[config.mk]
export PLATFORM = ihp-sg13g2
export DESIGN_NAME = wb_port_arbiter
export DESIGN_NICKNAME = d
export VERILOG_FILES = /design/src/rtl/wb_port_arbiter.sv
export SDC_FILE = /design/constraint.sdc
export NUM_CORES = 1
export LEC_CHECK = 0
export ABC_AREA = 1
export BUFFER_PORTS_ARGS = -buffer_cell sg13g2_buf_4
export CAP_MARGIN = 20
export CORE_MARGIN = 24
export CORE_UTILIZATION = 60
export DETAILED_ROUTE_END_ITERATION = 8
export GPL_TIMING_DRIVEN = 0
export MAX_ROUTING_LAYER = Metal4
export PLACE_DENSITY_LB_ADDON = 0.15
export SLEW_MARGIN = 20
export SYNTH_ARGS = -nofsm -noshare
export SYNTH_HDL_FRONTEND = slang
export SYNTH_SLANG_ARGS = --single-unit
export TNS_END_PERCENT = 30
[constraint.sdc]
create_clock -name clk -period 2.6 [get_ports clk]
set_input_delay 0.26 -clock clk [delete_from_list [all_inputs] [get_ports clk]]
set_output_delay 0.26 -clock clk [all_outputs]
set_load 0.05 [all_outputs]
[src/rtl/wb_port_arbiter.sv]
// wb_port_arbiter
//   Shares the single ROB write-back port between N_REQ functional units. Each FU
//   result lands in a one-entry holding register; one held result is granted per
//   cycle in round-robin order. Held and incoming results belonging to squashed ROB
//   entries are dropped on a mispredict. Also produces writeback_free for the ROB
//   issue/RR stage.
// Ports
//   clk, rst           clock; synchronous active-high reset
//   req_valid/_data/_rob_idx   per-FU result presentation (packed, slice per FU)
//   req_ready          holding register i can take a result this cycle
//   mispredict, flush_mask     squash request and the ROB entries it kills
//   WB_valid/_data/_rob_idx    write-back to the ROB (zeros when idle)
//   writeback_free     no slot will be eligible next cycle
//   grant_oh           one-hot id of the granted requester
module wb_port_arbiter #(
  parameter int unsigned N_REQ   = 4,
  parameter int unsigned ROB_LEN = 16,
  localparam int unsigned IDX_W  = $clog2(ROB_LEN)
) (
  input  logic                   clk,
  input  logic                   rst,
  input  logic [N_REQ-1:0]       req_valid,
  input  logic [N_REQ*32-1:0]    req_data,
  input  logic [N_REQ*IDX_W-1:0] req_rob_idx,
  output logic [N_REQ-1:0]       req_ready,
  input  logic                   mispredict,
  input  logic [ROB_LEN-1:0]     flush_mask,
  output logic                   WB_valid,
  output logic [31:0]            WB_data,
  output logic [IDX_W-1:0]       WB_rob_idx,
  output logic                   writeback_free,
  output logic [N_REQ-1:0]       grant_oh
);

  localparam int unsigned DATA_W = 32;
  localparam int unsigned PTR_W  = (N_REQ > 1) ? $clog2(N_REQ) : 1;

  logic [N_REQ-1:0]  r_held;
  logic [DATA_W-1:0] r_hdata [N_REQ];
  logic [IDX_W-1:0]  r_hidx  [N_REQ];
  logic [PTR_W-1:0]  r_rr_ptr;

  logic [N_REQ-1:0]  w_kill;
  logic [N_REQ-1:0]  w_sq_in;
  logic [N_REQ-1:0]  w_elig;
  logic [N_REQ-1:0]  w_grant;
  logic [PTR_W-1:0]  w_gidx;
  logic [PTR_W-1:0]  w_ptr_nxt;
  logic [N_REQ-1:0]  w_ready;
  logic [N_REQ-1:0]  w_load;
  logic [N_REQ-1:0]  w_held_nxt;

  // Squash detection for held entries and for results arriving this cycle.
  always_comb begin
    w_kill  = '0;
    w_sq_in = '0;
    for (int unsigned i = 0; i < N_REQ; i++) begin
      w_kill[i]  = mispredict & r_held[i] & flush_mask[r_hidx[i]];
      w_sq_in[i] = mispredict & flush_mask[req_rob_idx[IDX_W*i +: IDX_W]];
    end
  end

  // Nothing is granted while reset is asserted, so the reset cycle never writes back.
  assign w_elig = r_held & ~w_kill & {N_REQ{~rst}};

  // Round-robin pick: first scan from rr_ptr upward, then wrap to the low indices.
  always_comb begin : p_pick
    logic found;
    found   = 1'b0;
    w_grant = '0;
    w_gidx  = '0;
    for (int unsigned i = 0; i < N_REQ; i++) begin
      if (!found && w_elig[i] && (PTR_W'(i) >= r_rr_ptr)) begin
        found      = 1'b1;
        w_grant[i] = 1'b1;
        w_gidx     = PTR_W'(i);
      end
    end
    for (int unsigned i = 0; i < N_REQ; i++) begin
      if (!found && w_elig[i]) begin
        found      = 1'b1;
        w_grant[i] = 1'b1;
        w_gidx     = PTR_W'(i);
      end
    end
  end

  assign w_ptr_nxt = (w_gidx == PTR_W'(N_REQ - 1)) ? '0 : w_gidx + PTR_W'(1);

  // A granted slot empties this cycle, so it can refill without a bubble.
  assign w_ready = {N_REQ{rst}} | ~r_held | w_grant;
  assign w_load  = req_valid & w_ready & ~w_sq_in & {N_REQ{~rst}};

  // Next-state held bits: new accept wins over grant/kill clear.
  always_comb begin
    w_held_nxt = r_held;
    for (int unsigned i = 0; i < N_REQ; i++) begin
      if (rst) begin
        w_held_nxt[i] = 1'b0;
      end else if (w_load[i]) begin
        w_held_nxt[i] = 1'b1;
      end else if (w_grant[i] || w_kill[i]) begin
        w_held_nxt[i] = 1'b0;
      end
    end
  end

  // Write-back mux; all-zero when nothing is granted.
  always_comb begin
    WB_data    = '0;
    WB_rob_idx = '0;
    for (int unsigned i = 0; i < N_REQ; i++) begin
      if (w_grant[i]) begin
        WB_data    = WB_data | r_hdata[i];
        WB_rob_idx = WB_rob_idx | r_hidx[i];
      end
    end
  end

  assign WB_valid       = |w_grant;
  assign grant_oh       = w_grant;
  assign req_ready      = w_ready;
  assign writeback_free = ~|w_held_nxt;

  // Control state: held flags and round-robin pointer.
  always_ff @(posedge clk) begin
    if (rst) begin
      r_held   <= '0;
      r_rr_ptr <= '0;
    end else begin
      r_held <= w_held_nxt;
      if (|w_grant) begin
        r_rr_ptr <= w_ptr_nxt;
      end
    end
  end

  // Payload registers; only meaningful while the matching held bit is set.
  always_ff @(posedge clk) begin
    for (int unsigned i = 0; i < N_REQ; i++) begin
      if (w_load[i]) begin
        r_hdata[i] <= req_data[DATA_W*i +: DATA_W];
        r_hidx[i]  <= req_rob_idx[IDX_W*i +: IDX_W];
      end
    end
  end

endmodule

==> flow_metrics.py, run 1 <==
metrics = {
    "outcome": {
        "outcome": "finished with violations",
        "violations": "max-fanout violations, negative setup slack",
    },
    "global_route": {
        "grt_pass1_vias": 8731,
        "grt_overflow": 0,
        "grt_pass1_wl_um": 67600,
        "track_usage_pct": 18.9,
        "antenna_found_initial": 0,
        "grt_max_degree": 17,
    },
    "drt": {
        "wl_per_cell_um": 33.2,
        "drt-total-wl_um": 50000,
        "drc": 0,
        "num_vias": 9376,
        "viasPerCell": 6.21,
        "ant_nets": 0,
        "drt_iter0_drc": 889,
        "firstDrtPassIters": 5,
    },
    "hold_path": {
        "hp-class": "input pin to register",
        "min_from": "req_data[48]",
        "whs_endpoint": "r_hdata[1][16]",
        "hold_depth": 3,
    },
    "critical_path": {
        "crit_required_ps": 2340,
        "r2r-end": "r_hdata[1][9]",
        "critPathKind": "register to output pin",
        "path_max_fanout": 8,
        "startpoint_type": "register",
        "crit_path_end_kind": "output pin",
        "r2r_start": "r_hidx[0][2]",
        "critPathArrivalTime_ps": 2420,
        "reg2reg_setup_slack_ps": 20,
        "cp-startpoint": "r_hidx[0][2]",
        "reg2reg_depth": 23,
    },
    "placed_design": {
        "routabilityCongestion": 0.725,
        "dp_cells": 1418,
        "io_buffers": 203,
        "placed_cell_area_mm2": 0.0202,
        "hpwl_um": 33400,
    },
    "die": {
        "row_count": 42,
        "tapCellCount": 0,
        "io_pins": 213,
        "dieArea_mm2": 0.0442,
        "start_util_pct": 61.3,
        "die_h_um": 210,
        "die_width_um": 210,
        "core_area_mm2": 0.0258,
    },
    "clocking": {
        "ctsRootBufferMaster": "buf_8",
        "clockBufferDepth": 3,
        "holdBufCountCts": 0,
        "clock-sinks": 150,
        "cts_tree": "built",
        "path_clk_slew_ps": 30,
        "clock_latency_ps": 380,
        "cts_max_level": 5,
        "numCtsBuffers": 49,
    },
    "timing": {
        "fin_crit_ps": 2680,
        "worstMarginPinSlew_ps": 323,
        "slew_headroom_pct": 87.1,
        "worst_slack_ps": -75.9,
        "timing.setup.tns_ps": -1020,
        "drv_slew": 0,
        "final.setup_skew_ps": 15.8,
        "fmax_mhz": 374,
        "whs_ps": 54.6,
        "drv_fanout": 1,
        "rsz0062_at_grt": "yes",
        "fin_crit_sh_pct": 103,
        "final_hold_viol_count": 0,
        "finalSetupViolCount": 33,
    },
    "layout": {
        "nNetsFinal": 1668,
        "antenna_cells": 0,
        "fin_area_mm2": 0.0228,
        "syn2layout_area_growth_pct": 44.4,
        "drive_gt1_share_pct": 32.0,
        "instances_no_fill": 1509,
    },
    "logic_synthesis": {
        "synth_common_cells": "nand2_1 (257), dfrbpq_1 (150), o21ai_1 (93)",
        "netlist_top_cells_area": "dfrbpq_1 (47%), nand2_1 (12%), mux2_1 (7.4%), nand2_2 (5.4%), o21ai_1 (5.3%)",
        "syn_area_mm2": 0.0158,
        "synth_top_area_cell": "dfrbpq_1",
        "yosys_warnings": 1,
        "yosysMostFrequentCell": "nand2_1",
        "ys.flop_type": "dfrbpq_1",
        "synth_seq_cells": 150,
        "synth_cells": 1016,
        "seq_area_frac_synth_pct": 46.5,
        "synth_top_area_share_pct": 46.5,
        "avgSynthCellArea_um2": 15.5,
        "synthDistinctLibCells": 28,
    },
    "power_and_ir_drop": {
        "ir_drop_mv": 6.19,
        "p_per_area_mw_per_mm2": 360,
        "power_mw": 8.20,
        "p_leak_nw": 434,
    },
    "run": {
        "maxCapViolations": 0,
    },
}
## worst max-delay path, stage by stage (launching register included)
cell and delay, ps:
dfrbpq_2 210, buf_16 90, inv_16 20, buf_16 70, nand2_2 30, nand3_1 100, nand3_1 80, nand2_2 60
nand2_2 40, nand3_1 100, nand3_1 100, nand2_2 70, nor2b_2 130, nand3_1 150, nand2_2 80, nand2_2 100
inv_4 50, buf_8 80, buf_4 100, buf_8 80, nand2_1 70, nand4_1 70, buf_4 140
## sequential cells by signal, summed over array words and instances, names as in the netlist
signal    count
r_hdata     128
r_rr_ptr      2
r_hidx       16
r_held        4
## metal layers
metal | global-route usage (%) | up-vias | routed length [µm]
Metal1 | - | 4303 | -
Metal2 | 35.5 | 4371 | 25100
Metal3 | 19.9 | 702 | 20300
Metal4 | 0.837 | 0 | 4650
Metal5 | - | - | 0
## worst max-delay path by stage
stage / to / cells past startpoint / slack, ps
2_1_floorplan: writeback_free / 19 / 360
3_3_place_gp: WB_rob_idx[1] / 17 / 310
3_5_place_dp: req_ready[2] / 22 / -520
4_1_cts: WB_rob_idx[1] / 20 / 0.3
5_1_grt: writeback_free / 22 / -230
6_report: WB_data[17] / 22 / -80
## report_power, final
group	switching, mW	total [mW]	internal [mW]
clock	0.872	2.71	1.84
sequential	0.223	3.94	3.72
combinational	0.821	1.55	0.733
## metrics by stage
stage | util (%) | setup slack [ps]
finish | 88.6 | -75.9
global route | 88.6 | -227
CTS | 86.3 | 0.329
detailed placement | 78.4 | -520
global placement | 77.0 | 306
floorplan | - | 359
## repair_timing
item / CTS / global route
setup endpoints to repair: 114 / 74
gates cloned: 0 / 0
setup buffers: 13 / 20
pin swaps: 4 / 13
gates resized for setup: 70 / 66
## layout by cell type (no fill, tap or decap)
master,instances
nand2b_1,2
dfrbpq_1,147
o21ai_1,93
nand3_1,92
or2_2,1
a21oi_1,55
buf_4,223
tiehi,150
nor2_2,2
nor2b_1,4
and2_1,1
buf_16,33
buf_8,63
nand2_2,109
buf_2,20
nand3b_1,3
nand2_1,227
or3_1,1
nand4_1,32
inv_16,1
dfrbpq_2,3
inv_2,17
mux2_1,64
nor2_1,15
nand2b_2,1
a22oi_1,2
inv_4,7
inv_1,72
buf_1,59
nor2b_2,1
a21oi_2,2
nor3_1,7
## layout make-up
| class | count | area (µm²) |
|---|---|---|
| inverter | 87 | 572 |
| fill | 795 | 2940 |
| clock buffer | 49 | 1500 |
| buffer | 63 | 1150 |
| multi-input combinational | 714 | 6920 |
| sequential | 150 | 7350 |
| tie | 150 | 1090 |
| timing repair buffer | 286 | 4180 |
| clock inverter | 10 | 54.4 |
## cell families after synthesis
family	Yosys count	synth area share [%]
DFF	150	46.5
buffers and inverters	151	10.5
muxes	64	7.35
other	1	0.0459
AOI/OAI and AO/OA	152	8.75
and+or+nand+nor	498	26.9
Power figures use the tool's default switching activity.
==> run 2: changes to the inputs <==
--- a/config.mk
+++ b/config.mk
@@ -8,8 +8,10 @@
 export ABC_AREA = 1
 export BUFFER_PORTS_ARGS = -buffer_cell sg13g2_buf_4
 export CAP_MARGIN = 20
+export CORE_ASPECT_RATIO = 0.75
 export CORE_MARGIN = 24
 export CORE_UTILIZATION = 60
+export CTS_CLUSTER_SIZE = 7
 export DETAILED_ROUTE_END_ITERATION = 8
 export GPL_TIMING_DRIVEN = 0
 export MAX_ROUTING_LAYER = Metal4
==> flow_metrics.py, run 2 (synthesized netlist as in run 1, its figures left out) <==
metrics = {
    "drt": {
        "num_vias": 9414,
        "viasPerCell": 6.20,
        "ant_nets": 0,
        "wl_metal4_um": 3940,
        "routed-wl-metal3_um": 22600,
        "wl_per_cell_um": 33.9,
        "firstDrtPassIters": 5,
        "drt_iter0_drc": 921,
        "metal2Wirelength_um": 24900,
        "drc": 0,
        "drt-total-wl_um": 51400,
    },
    "timing": {
        "worst_slack_ps": -101,
        "drv_fanout": 1,
        "fin_crit_ps": 2700,
        "final_hold_viol_count": 0,
        "worstMarginPinSlew_ps": 338,
        "fin_crit_sh_pct": 104,
        "rsz0062_at_grt": "yes",
        "final.setup_skew_ps": 8.09,
        "fmax_mhz": 370,
        "drv_slew": 0,
        "finalSetupViolCount": 32,
        "slew_headroom_pct": 86.5,
        "timing.setup.tns_ps": -1440,
    },
    "critical_path": {
        "path_max_fanout": 8,
        "critPathArrivalTime_ps": 2440,
        "cp_slowest_cell": "dfrbpq_2",
        "startpoint_type": "register",
        "max_stage_delay_ps": 190,
        "critPathKind": "register to output pin",
        "crit_chain": "buf_8, buf_4, nand2_1, nand3_1, nand2_1, nand2_1, nand3_1, nand3_1, nand3_1, buf_1, buf_1, buf_1, nand3_1, nand2_2, nand2_2, nand2_2, nand2_2, buf_8, buf_16, nand2_2, nor2_2, buf_8",
        "crit_path_end_kind": "output pin",
        "crit_required_ps": 2340,
    },
    "die": {
        "die_width_um": 235,
        "row_count": 36,
        "core_area_mm2": 0.0255,
        "start_util_pct": 62.0,
        "io_pins": 213,
        "die_h_um": 189,
        "tapCellCount": 0,
        "dieArea_mm2": 0.0444,
    },
    "outcome": {
        "outcome": "finished with violations",
        "violations": "max-fanout violations, negative setup slack",
    },
    "clocking": {
        "cts_tree": "built",
        "clock_latency_ps": 370,
        "ctsRootBufferMaster": "buf_8",
        "holdBufCountCts": 0,
        "numCtsBuffers": 49,
        "clock-sinks": 150,
        "clockBufferDepth": 3,
        "path_clk_slew_ps": 30,
        "cts_max_level": 5,
    },
    "global_route": {
        "grt_max_degree": 17,
        "track_usage_pct": 18.7,
        "grt_overflow": 0,
        "antenna_found_initial": 0,
        "grt_pass1_vias": 8803,
        "grt_pass1_wl_um": 67400,
    },
    "power_and_ir_drop": {
        "ir_drop_mv": 7.39,
        "p_leak_nw": 428,
        "p_per_area_mw_per_mm2": 359,
    },
    "layout": {
        "top_register": "r_hdata",
        "drive_gt1_share_pct": 32.0,
        "fillCellCount": 709,
        "final_core_utilization_pct": 90.0,
        "instances_no_fill": 1519,
        "layout_common_cells": "nand2_1 (227), buf_4 (221), tiehi (150)",
        "layout_commonest_cell": "nand2_1",
        "largestRegisters": "r_hdata: 128 flops, r_hidx: 16 flops, r_held: 4 flops",
        "largest_reg_flops": 128,
        "nNetsFinal": 1678,
        "antenna_cells": 0,
        "syn2layout_area_growth_pct": 45.1,
        "fin_area_mm2": 0.0229,
    },
    "placed_design": {
        "dp_cells": 1418,
        "hpwl_um": 34500,
        "io_buffers": 203,
        "placed_cell_area_mm2": 0.0202,
        "routabilityCongestion": 0.699,
        "place_ws_ps": -540,
    },
    "run": {
        "maxCapViolations": 0,
    },
    "hold_path": {
        "hp-class": "input pin to register",
    },
}
run 2: where the power goes:
group	switching, mW	internal, mW	total (mW)
clock	0.861	1.84	2.70
combinational	0.850	0.744	1.59
sequential	0.225	3.72	3.94
total	1.94	6.30	8.23
run 2: worst paths after layout:
check / slack [ps] / endpoint / start / cells after the start
setup / recovery: -100 / writeback_free / r_hidx[1][2] / 22
hold / removal: 60 / r_hdata[1][25] / req_data[57] / 3
setup reg to reg: 90 / r_hdata[1][27] / r_hidx[1][2] / 22
hold reg to reg: 290 / r_hdata[1][23] / r_hdata[1][23] / 2
run 2: layer usage:
layer / global-route usage [%] / part of all wire [%] / vias up
Metal3: 22.4 / 44 / 633
Metal2: 31.7 / 48 / 4453
Metal5: - / 0 / -
Metal4: 1.05 / 7.7 / 0
Metal1: - / - / 4328
run 2: timing repair:
action | CTS | global route
resized for setup | 53 | 91
endpoints found under the setup margin | 113 | 75
setup buffers | 28 | 23
cloned | 0 | 0
pin swaps | 11 | 19
run 2: per-stage QoR:
step                total power [mW]  hold slack [ps]
global route                    8.44             40.9
finish                          8.23             62.8
detailed placement              5.27              281
CTS                             8.00             45.0
global placement                5.19              275
floorplan                       4.75              266
run 2: critical path, delay by kind of cell, from the launching register on:
| family | cells | cell delay, ps |
|---|---|---|
| flip-flops | 1 | 190 |
| buffers and inverters | 8 | 690 |
| AND/OR/NAND/NOR | 14 | 1180 |
run 2: layout make-up:
class                           count  area [µm²]  area share, %
Clock buffer                       49        1500           6.56
Tie cell                          150        1090           4.75
Timing Repair Buffer              296        4250           18.5
Clock inverter                     10        54.4          0.237
Inverter                           87         568           2.48
Buffer                             63        1190           5.20
Sequential cell                   150        7350           32.1
Multi-Input combinational cell    714        6920           30.2
==> run 3: changes to the inputs <==
--- a/config.mk
+++ b/config.mk
@@ -5,7 +5,6 @@
 export SDC_FILE = /design/constraint.sdc
 export NUM_CORES = 1
 export LEC_CHECK = 0
-export ABC_AREA = 1
 export BUFFER_PORTS_ARGS = -buffer_cell sg13g2_buf_4
 export CAP_MARGIN = 20
 export CORE_ASPECT_RATIO = 0.75
==> flow_metrics.py, run 3 <==
metrics = {
    "logic_synthesis": {
        "avgSynthCellArea_um2": 21.6,
        "ys.flop_type": "dfrbpq_1",
        "synth_top_area_cell": "dfrbpq_1",
        "seq_area_frac_synth_pct": 47.8,
        "synth_cells": 711,
        "netlist_top_cells_area": "dfrbpq_1 (48%), mux2_1 (19%), mux4_1 (6.4%), a221oi_1 (3.8%), and4_1 (3.5%)",
        "yosysMostFrequentCell": "mux2_1",
        "synth_common_cells": "mux2_1 (159), dfrbpq_1 (150), inv_1 (48)",
        "yosys_warnings": 1,
        "synth_seq_cells": 150,
        "synthDistinctLibCells": 32,
        "synth_top_area_share_pct": 47.8,
        "syn_area_mm2": 0.0154,
    },
    "critical_path": {
        "path_max_fanout": 8,
        "crit_required_ps": 2340,
        "critPathKind": "register to output pin",
        "startpoint_type": "register",
        "critPathArrivalTime_ps": 2410,
        "crit_path_end_kind": "output pin",
    },
    "die": {
        "core_area_mm2": 0.0251,
        "tapCellCount": 0,
        "start_util_pct": 61.3,
        "row_count": 36,
        "dieArea_mm2": 0.0434,
        "die_h_um": 187,
        "die_width_um": 233,
        "io_pins": 213,
    },
    "drt": {
        "drt-total-wl_um": 43400,
        "firstDrtPassIters": 5,
        "num_vias": 7297,
        "drt_iter0_drc": 698,
        "viasPerCell": 6.08,
        "wl_per_cell_um": 36.2,
        "ant_nets": 0,
        "drc": 0,
    },
    "run": {
        "maxCapViolations": 0,
    },
    "layout": {
        "antenna_cells": 0,
        "layout_common_cells": "buf_4 (202), mux2_1 (159), tiehi (150)",
        "drive_gt1_share_pct": 30.3,
        "top_register": "r_hdata",
        "fillCellCount": 692,
        "largestRegisters": "r_hdata: 128 flops, r_hidx: 16 flops, r_held: 4 flops",
        "syn2layout_area_growth_pct": 44.8,
        "multi_input_area_mm2": 0.00661,
        "seq_area_mm2": 0.00736,
        "layout_commonest_cell": "buf_4",
        "instances_no_fill": 1201,
        "nNetsFinal": 1360,
        "largest_reg_flops": 128,
    },
    "timing": {
        "timing.setup.tns_ps": -203,
        "worstMarginPinSlew_ps": 294,
        "worst_slack_ps": -65.1,
        "fin_crit_sh_pct": 103,
        "slew_headroom_pct": 88.3,
        "drv_fanout": 1,
        "final_hold_viol_count": 0,
        "rsz0062_at_grt": "yes",
        "drv_slew": 0,
        "finalSetupViolCount": 6,
        "fmax_mhz": 375,
        "fin_crit_ps": 2670,
        "final.setup_skew_ps": 6.07,
    },
    "clocking": {
        "clock_latency_ps": 370,
        "clock-sinks": 150,
        "cts_tree": "built",
        "cts_max_level": 5,
        "clockBufferDepth": 3,
        "ctsRootBufferMaster": "buf_8",
        "path_clk_slew_ps": 30,
        "numCtsBuffers": 49,
    },
    "global_route": {
        "grt_max_degree": 17,
        "antenna_found_initial": 0,
        "grt_pass1_vias": 7593,
        "grt_pass1_wl_um": 59600,
        "track_usage_pct": 17.2,
        "grt_overflow": 0,
    },
    "power_and_ir_drop": {
        "p_leak_nw": 433,
        "ir_drop_mv": 6.33,
        "p_per_area_mw_per_mm2": 371,
    },
    "outcome": {
        "violations": "max-fanout violations, negative setup slack",
        "outcome": "finished with violations",
    },
    "placed_design": {
        "hpwl_um": 31100,
        "dp_cells": 1092,
        "routabilityCongestion": 0.702,
        "io_buffers": 185,
    },
    "hold_path": {
        "hp-class": "input pin to register",
    },
}
run 3: cell types whose count changed after synthesis, sizes merged, moves of 39 or more:
cell and change:
inv -39, mux2 +95, o21ai -46, a21oi -42, a221oi +40, nand2 -319, nand3 -84
run 3: timing repair:
| item | 4_1_cts | 5_1_grt |
|---|---|---|
| setup endpoints to repair | 147 | 134 |
| setup buffers | 29 | 32 |
| gates resized for setup | 88 | 60 |
| pin swaps | 18 | 42 |
| hold buffers | 0 | 0 |
run 3: per-stage QoR:
stage / utilization, % / worst slack, ps / hold WS (ps) / cell area (µm²) / total power, mW
3_3_place_gp: 76.3 / 290 / 306 / 19100 / 5.31
3_5_place_dp: 77.6 / -413 / 309 / 19500 / 5.40
4_1_cts: 86.3 / -21.6 / 57.2 / 21700 / 8.13
2_1_floorplan: - / 458 / 297 / 16400 / 4.91
5_1_grt: 88.7 / -201 / 51.6 / 22200 / 8.48
6_report: 88.7 / -65.1 / 80.9 / 22200 / 8.24
run 3: layout make-up:
cell class / instances / share of cell area (%)
Buffer: 76 / 5.57
Inverter: 48 / 1.19
Tie cell: 150 / 4.89
Timing Repair Buffer: 292 / 18.6
Sequential cell: 150 / 33.1
Clock inverter: 10 / 0.245
Multi-Input combinational cell: 426 / 29.7
Clock buffer: 49 / 6.76
run 3: where the power goes:
group          internal (mW)  switching, mW  total [mW]
Clock                   1.83          0.837        2.67
Sequential              3.78          0.219        4.00
Combinational          0.877          0.694        1.57
run 3: cells by family (layout without fill, tap and decap cells):
| family | after synthesis | in the layout | share of synthesized area (%) |
|---|---|---|---|
| compound gates | 106 | 106 | 7.85 |
| buf+inv | 134 | 475 | 9.46 |
| flops | 150 | 150 | 47.8 |
| mux | 185 | 185 | 25.2 |
| other cells | 1 | 150 | 0.0472 |
| simple gates | 135 | 135 | 9.60 |
run 3: worst max-delay path, cell delays in order (launching register included):
cell	delay [ps]
dfrbpq_2	210
buf_16	90
mux4_1	220
mux2_1	120
nand3_1	60
nand3_1	90
buf_2	120
buf_8	90
nand3_1	50
a21o_1	150
inv_2	60
buf_8	80
buf_16	70
buf_4	90
buf_16	80
a221oi_1	240
o21ai_1	90
buf_4	120
run 3: final timing paths:
kind	cells past startpoint	startpoint	end	slack, ps
max	17	r_hidx[1][3]	WB_data[14]	-70
min	2	req_data[112]	r_hdata[3][16]	80
max reg2reg	15	r_hidx[0][0]	r_hdata[0][30]	120
min reg2reg	1	r_hdata[2][16]	r_hdata[2][16]	310
run 3: metal layers:
layer | wire length [µm] | track usage (%) | vias to the layer above
Metal1 | - | - | 3581
Metal2 | 23000 | 31.5 | 3419
Metal3 | 18300 | 19.3 | 297
Metal4 | 2150 | 0.134 | 0
Metal5 | 0 | - | -
